==> config.mk <==
export PLATFORM = asap7
export DESIGN_NAME = counter_bounded
export DESIGN_NICKNAME = d
export VERILOG_FILES = /design/src/rtl/counter_bounded.sv
export SDC_FILE = /design/constraint.sdc
export NUM_CORES = 1
export LEC_CHECK = 0
export BUFFER_PORTS_ARGS = -buffer_cell BUFx3_ASAP7_75t_R
export CORE_MARGIN = 1
export CORE_UTILIZATION = 25
export CORNER = BC
export DETAILED_ROUTE_END_ITERATION = 10
export SYNTH_ARGS = -nofsm -noshare
export SYNTH_HDL_FRONTEND = slang
export SYNTH_SLANG_ARGS = --single-unit
==> constraint.sdc <==
# times in ps, capacitances in fF
create_clock -name clock -period 420 [get_ports clock]
set_input_delay 63 -clock clock [delete_from_list [all_inputs] [get_ports clock]]
set_output_delay 63 -clock clock [all_outputs]
set_load 5 [all_outputs]
==> src/rtl/counter_bounded.sv <==
// counter_bounded: bounded up/down counter with programmable step, runtime limit, wrap/saturate and flags
// Ports: clock, reset (async, active-low); enable gates all updates; count_up/count_down step by step;
// load takes load_value clamped to limit; limit is the inclusive top of range 0..limit; mode 0 wraps, 1 saturates;
// counter_value, overflow, underflow are registered; at_max, at_zero are combinational views of counter_value.
module counter_bounded #(
    parameter int WIDTH      = 8,
    parameter int STEP_WIDTH = 4
) (
    input  logic                  clock,
    input  logic                  reset,
    input  logic                  enable,
    input  logic                  count_up,
    input  logic                  count_down,
    input  logic                  load,
    input  logic [WIDTH-1:0]      load_value,
    input  logic [STEP_WIDTH-1:0] step,
    input  logic [WIDTH-1:0]      limit,
    input  logic                  mode,
    output logic [WIDTH-1:0]      counter_value,
    output logic                  at_max,
    output logic                  at_zero,
    output logic                  overflow,
    output logic                  underflow
);
    // Two guard bits: one for the carry past limit, one so a negative wrap-down result shows up as the msb.
    localparam int XW = WIDTH + 2;
    logic [XW-1:0] v_x, l_x, s_x, sum, up_wrap, dn_wrap;
    logic [WIDTH-1:0] nxt;
    logic ov_n, uf_n;
    assign v_x     = XW'(counter_value);
    assign l_x     = XW'(limit);
    assign s_x     = XW'(step);
    assign sum     = v_x + s_x;
    assign up_wrap = sum - l_x - 1'b1;
    assign dn_wrap = l_x + 1'b1 + v_x - s_x;
    always_comb begin
        nxt  = counter_value;
        ov_n = 1'b0;
        uf_n = 1'b0;
        if (enable && !load && counter_value > limit) begin
            nxt  = mode ? limit : '0;
            ov_n = 1'b1;
        end else if (enable && load) begin
            nxt = load_value > limit ? limit : load_value;
        end else if (enable && count_up && !count_down) begin
            ov_n = sum > l_x;
            nxt  = !ov_n ? WIDTH'(sum) : mode ? limit : up_wrap > l_x ? '0 : WIDTH'(up_wrap);
        end else if (enable && count_down && !count_up) begin
            uf_n = s_x > v_x;
            nxt  = !uf_n ? WIDTH'(v_x - s_x) : mode ? '0 : dn_wrap[XW-1] ? limit : WIDTH'(dn_wrap);
        end
    end
    always_ff @(posedge clock or negedge reset) begin
        if (!reset) begin
            counter_value <= '0;
            overflow      <= 1'b0;
            underflow     <= 1'b0;
        end else begin
            counter_value <= nxt;
            overflow      <= ov_n;
            underflow     <= uf_n;
        end
    end
    assign at_max  = counter_value == limit;
    assign at_zero = counter_value == '0;
endmodule

==> flow_summary.ini, run 1 <==
[outcome]
status = finished with violations
violations = setup timing

[layout]
drive_above_1_share_pct = 48.2
fill_cells = 887
stdcell_area_um2 = 55.4
nets = 525
area_growth_pct = 19.7
antennaDiodeCount = 0

[logic_synthesis]
yosysTopAreaCell = DFFASRHQNx1
ys_types = 45
synth_comb_area_leader = compound AO/OA/AOI/OAI gates
synthAdderAreaFrac_pct = 10.1
synthSimpleGateAreaFrac_pct = 25.4
syn-instance-count = 412
synth.most_common_cell = INVx1
synth_compound_area_share_pct = 34.7
synth_area_leaders = DFFASRHQNx1, AND2x2, FAx1
yosysSeqAreaShare_pct = 8.19
synth_ff_type = DFFASRHQNx1
yosysWarnings = 1
async_flop_share_pct = 100
avgSynthCellArea_um2 = 0.112
synth_xor_area_share_pct = 11.9
synth_area_um2 = 46.3
synth_top_area_share_pct = 8.19
ys_top_cells_by_count = INVx1, AND2x2, AO21x1
ys_seq_elements = 10

[timing]
maxSlewHeadroom_pct = 77.3
rsz0062_at_grt = yes
fin_ws_ps = -15.0
finClkSkew_ps = 1.63
maxSlewViolCount = 0
max_freq_mhz = 2300
worst_slew_pin_slew_ps = 72.8
fin_crit_ps = 435
fin_crit_sh_pct = 104
hold_viol = 0
finalSetupViolations = 6

[die]
die-area_um2 = 244
num_rows = 50
die_w_um = 15.6
pin_count = 39
die_y_um = 15.6
coreArea_um2 = 183
initial_core_util_pct = 25.3

[detailed_routing]
wl_per_cell_um = 2.24
routed_wl_um = 1310
drt-initial-drc-count = 178
via_count = 4179
route.detailed.drc = 0
ant_nets = 0
wl_m4_um = 96
vias_per_cell = 7.17
dr_wl_m3_um = 675
firstDrtPassIters = 3
wl_m2_um = 503

[clock_network]
clk_pin_slew_ps = 12
ctsHoldBuffers = 0
cts_tree = built
htreeDepth = 1
clockBufferDepth = 2
post_cts_resized = 0
clk_latency_ps = 37
clockRootBuffer = BUFx4
cts_num_sinks = 10
cts_made_buffers = 3

[critical_path]
path_cells = INVx6, NAND2x2, FAx1, INVx1, FAx1, INVx1, AND2x2, OA21x2, MAJx2, OR3x1, AO22x2, XNOR2x1, OR5x1, AO32x1, AO221x1, OA211x2, AO221x1
r2r_slack_ps = -15
required_ps = 453
r2r-start = counter_value[0]
r2r_cells = 17
critPathMaxFanout = 4
cpPeakStageDelay_ps = 57
cp_slowest_cell = DFFASRHQNx1
critPathArrivalTime_ps = 468
critical_path_class = flop to flop
r2r-end = counter_value[2]
endpoint_kind = flop
cp-start-kind = flop

[global_routing]
grt_pass1_wl_um = 2050
grt_pass1_vias = 3845
grtUsageTotal_pct = 6.47
grt_max_degree = 16
grt_overflow = 0

[pwr]
power_density_nw_per_um2 = 24700
vdd_ir_drop_max_v = 0.00457
leakagePower_nw = 35.4

[placed_design]
routabilityCongestion = 0.578
numPortBuffers = 38
place_ws_ps = -31.1
post_dp_cell_area_um2 = 54.8
hpwl_um = 1100

[job]
drv_cap = 0

[min_path]
hp-class = input pin to asynchronous set/reset pin
metrics by stage:
step	instances	power (mW)	hold WS (ps)	utilization [%]	TNS (ps)
after floorplan	421	1.10	46.1	-	-183
after global placement	577	1.30	59.2	29.9	-122
after detailed placement	577	1.31	59.7	29.9	-165
after CTS	583	1.36	21.8	30.3	-72.6
after global routing	583	1.42	21.5	30.3	-172
final	583	1.37	21.1	30.3	-75.8
routing by layer:
layer  global-route usage, %  share of wire (%)
M3                      14.1                 52
M2                      15.1                 39
M7                         0                  0
M5                      1.14                2.3
M4                     0.628                7.4
M6                         0                  0
power by group:
| part | switching (mW) | internal (mW) |
|---|---|---|
| logic | 0.581 | 0.656 |
| clock network | 0.0154 | 0.0277 |
| registers | 0.0316 | 0.0574 |
| total | 0.627 | 0.741 |
layout by cell type (no fill, tap or decap), types with 11 or more instances in the layout:
cell type / instances
AND2x2: 36
AO21x1: 30
AO221x1: 18
BUFx3: 80
FAx1: 14
INVx1: 51
MAJx2: 14
NAND2x1: 27
OA211x2: 15
OA21x2: 24
OR2x2: 11
XNOR2x2: 17
XOR2x2: 14
repair_timing:
item	in CTS	in global routing
gates cloned	0	0
pin swaps	16	3
endpoints found under the setup margin	7	8
setup buffers	2	0
state kept, by name, indices dropped and copies added (netlist names):
register and cells:
underflow 1, overflow 1, counter_value 8
cells by family (layout without fill, tap and decap cells):
kind of cell / after synthesis / in the layout
adder cells (fa/ha/maj): 28 / 28
AND/OR/NAND/NOR: 127 / 127
other: 1 / 10
XOR/XNOR: 34 / 34
buffers and inverters: 79 / 141
flip-flops: 10 / 10
AO/OA/AOI/OAI: 133 / 133
layout make-up:
cell class / instances / area (µm²) / share of cell area (%)
Multi-Input combinational cell: 322 / 38.0 / 68.6
Timing Repair Buffer: 81 / 7.14 / 12.9
Sequential cell: 10 / 3.79 / 6.84
Tap cell: 100 / 2.92 / 5.26
Inverter: 56 / 2.67 / 4.81
Clock buffer: 4 / 0.481 / 0.868
Tie cell: 10 / 0.437 / 0.789
worst max-delay path, delay by kind of cell, from the launching register on:
kind | cells | cell delay [ps]
AOI/OAI and AO/OA | 6 | 136
and+or+nand+nor | 4 | 90
adders and majority gates | 3 | 88
DFF | 1 | 57
buffers and inverters | 3 | 39
xor gates and xnor gates | 1 | 17
worst max-delay path by stage:
stage / start / to / slack [ps] / cells after the start
2_1_floorplan: counter_value[0] / counter_value[3] / -32 / 19
3_3_place_gp: step[0] / counter_value[2] / -22 / 18
3_5_place_dp: step[0] / counter_value[2] / -31 / 18
4_1_cts: counter_value[0] / counter_value[2] / -15 / 17
5_1_grt: counter_value[0] / counter_value[2] / -29 / 18
6_report: counter_value[0] / counter_value[2] / -15 / 17
(Power assumes the default switching activity.)
==> inputs of run 2 (changes only) <==
--- a/config.mk
+++ b/config.mk
@@ -10,6 +10,8 @@
 export CORE_UTILIZATION = 25
 export CORNER = BC
 export DETAILED_ROUTE_END_ITERATION = 10
+export PLACE_DENSITY = 0.54
+export SETUP_SLACK_MARGIN = 2.0
 export SYNTH_ARGS = -nofsm -noshare
 export SYNTH_HDL_FRONTEND = slang
 export SYNTH_SLANG_ARGS = --single-unit
==> flow_summary.ini, run 2 (synthesized netlist as in run 1, its figures left out) <==
[outcome]
status = finished with violations
violations = setup timing

[critical_path]
r2r-start = counter_value[0]
cp_slowest_cell = DFFASRHQNx1
cp_top_family = compound AO/OA/AOI/OAI gates
critPathMaxFanout = 4
crit_cells = 17
critPathArrivalTime_ps = 466
r2r_cells = 17
required_ps = 453
critical_path_class = flop to flop
cpPeakStageDelay_ps = 57
cp-start-kind = flop
endpoint_kind = flop
path_buf_inv = 3
r2r-end = counter_value[2]
path_cells = INVx6, NAND2x2, FAx1, INVx1, FAx1, INVx1, AND2x2, OA21x2, MAJx2, OR3x1, AO22x2, XNOR2x1, OR5x1, AO32x1, AO221x1, OA211x2, AO221x1
r2r_slack_ps = -13

[layout]
drive_above_1_share_pct = 49.0
area_growth_pct = 20.8
antennaDiodeCount = 0
register_area_um2 = 3.79
multi_input_area_um2 = 38.1
stdcell_area_um2 = 55.9
nets = 530
largest_reg_flops = 8
post-route-util_pct = 30.6
reg_top3 = counter_value: 8 flops, overflow: 1 flops, underflow: 1 flops
top_register = counter_value
mostFrequentLayoutCell = BUFx3
most-common-layout-cells = BUFx3, INVx1, AND2x2
fill_cells = 881

[clock_network]
htreeDepth = 1
clockRootBuffer = BUFx4
cts_tree = built
cts_made_buffers = 3
cts_num_sinks = 10
clk_pin_slew_ps = 12
clockBufferDepth = 2
clk_latency_ps = 36
ctsHoldBuffers = 0

[die]
die_y_um = 15.6
coreArea_um2 = 183
die-area_um2 = 244
num_rows = 50
pin_count = 39
die_w_um = 15.6
initial_core_util_pct = 25.3

[timing]
maxSlewHeadroom_pct = 76.7
finalSetupViolations = 6
rsz0062_at_grt = yes
fin_ws_ps = -13.5
fin_crit_sh_pct = 103
maxSlewViolCount = 0
max_freq_mhz = 2310
finClkSkew_ps = 1.39
worst_slew_pin_slew_ps = 74.6
hold_viol = 0
fin_crit_ps = 433

[pwr]
vdd_ir_drop_max_v = 0.00460
leakagePower_nw = 35.9
power_density_nw_per_um2 = 24800
p_total_mw = 1.39

[placed_design]
post_dp_cell_area_um2 = 55.0
hpwl_um = 1130
routabilityCongestion = 0.557
numPortBuffers = 38
place_ws_ps = -29.9

[global_routing]
grt_pass1_vias = 3794
grt_pass1_wl_um = 2040
grt_max_degree = 16
grt_overflow = 0
grtUsageTotal_pct = 6.50

[detailed_routing]
routed_wl_um = 1340
firstDrtPassIters = 4
ant_nets = 0
drt-initial-drc-count = 127
route.detailed.drc = 0
via_count = 4221
vias_per_cell = 7.18
wl_per_cell_um = 2.27

[min_path]
hp-class = input pin to asynchronous set/reset pin

[job]
drv_cap = 0
## run 2: layout make-up
cell class,count,area share [%]
Clock buffer,4,0.860
Inverter,56,4.77
Multi-Input combinational cell,322,68.0
Sequential cell,10,6.78
Tap cell,100,5.21
Tie cell,10,0.782
Timing Repair Buffer,86,13.6
## run 2: worst max-delay path by stage
| stage | end | startpoint |
|---|---|---|
| final | counter_value[2] | counter_value[0] |
| after global placement | counter_value[2] | step[0] |
| after floorplan | counter_value[3] | counter_value[0] |
| after global routing | counter_value[2] | counter_value[0] |
| after CTS | counter_value[2] | counter_value[0] |
| after detailed placement | counter_value[2] | step[0] |
## run 2: report_power, final
part / total (mW) / internal (mW) / switching (mW)
combinational: 1.26 / 0.667 / 0.596
sequential: 0.0827 / 0.0573 / 0.0253
clock: 0.0420 / 0.0276 / 0.0143
## run 2: repair_timing
| action | 4_1_cts | 5_1_grt |
|---|---|---|
| setup endpoints to repair | 7 | 7 |
| setup buffers | 4 | 1 |
| pin swaps | 17 | 2 |
| gates resized for setup | 1 | 0 |
## run 2: metal layers
metal	vias to the layer above	part of all wire [%]	wire, µm	global-route usage [%]
M7	-	0	0	0
M6	0	0	0	0
M5	0	2.2	29	1.10
M4	27	8.3	111	0.628
M3	270	51	687	13.9
M2	2360	38	509	15.5
M1	1564	-	-	-
## run 2: worst reg2reg max path, stage by stage, from the launching register on
cell and delay [ps]:
DFFASRHQNx1 57, INVx6 10, NAND2x2 11, FAx1 41, INVx1 14, FAx1 22
INVx1 17, AND2x2 20, OA21x2 18, MAJx2 25, OR3x1 23, AO22x2 23
XNOR2x1 17, OR5x1 36, AO32x1 26, AO221x1 22, OA211x2 27, AO221x1 22
## run 2: stage by stage
step | TNS, ps | cells | hold slack, ps
4_1_cts | -53.1 | 587 | 21.8
3_3_place_gp | -125 | 579 | 62.5
5_1_grt | -130 | 588 | 21.5
3_5_place_dp | -161 | 579 | 62.8
2_1_floorplan | -183 | 421 | 46.1
6_report | -57.1 | 588 | 22.1
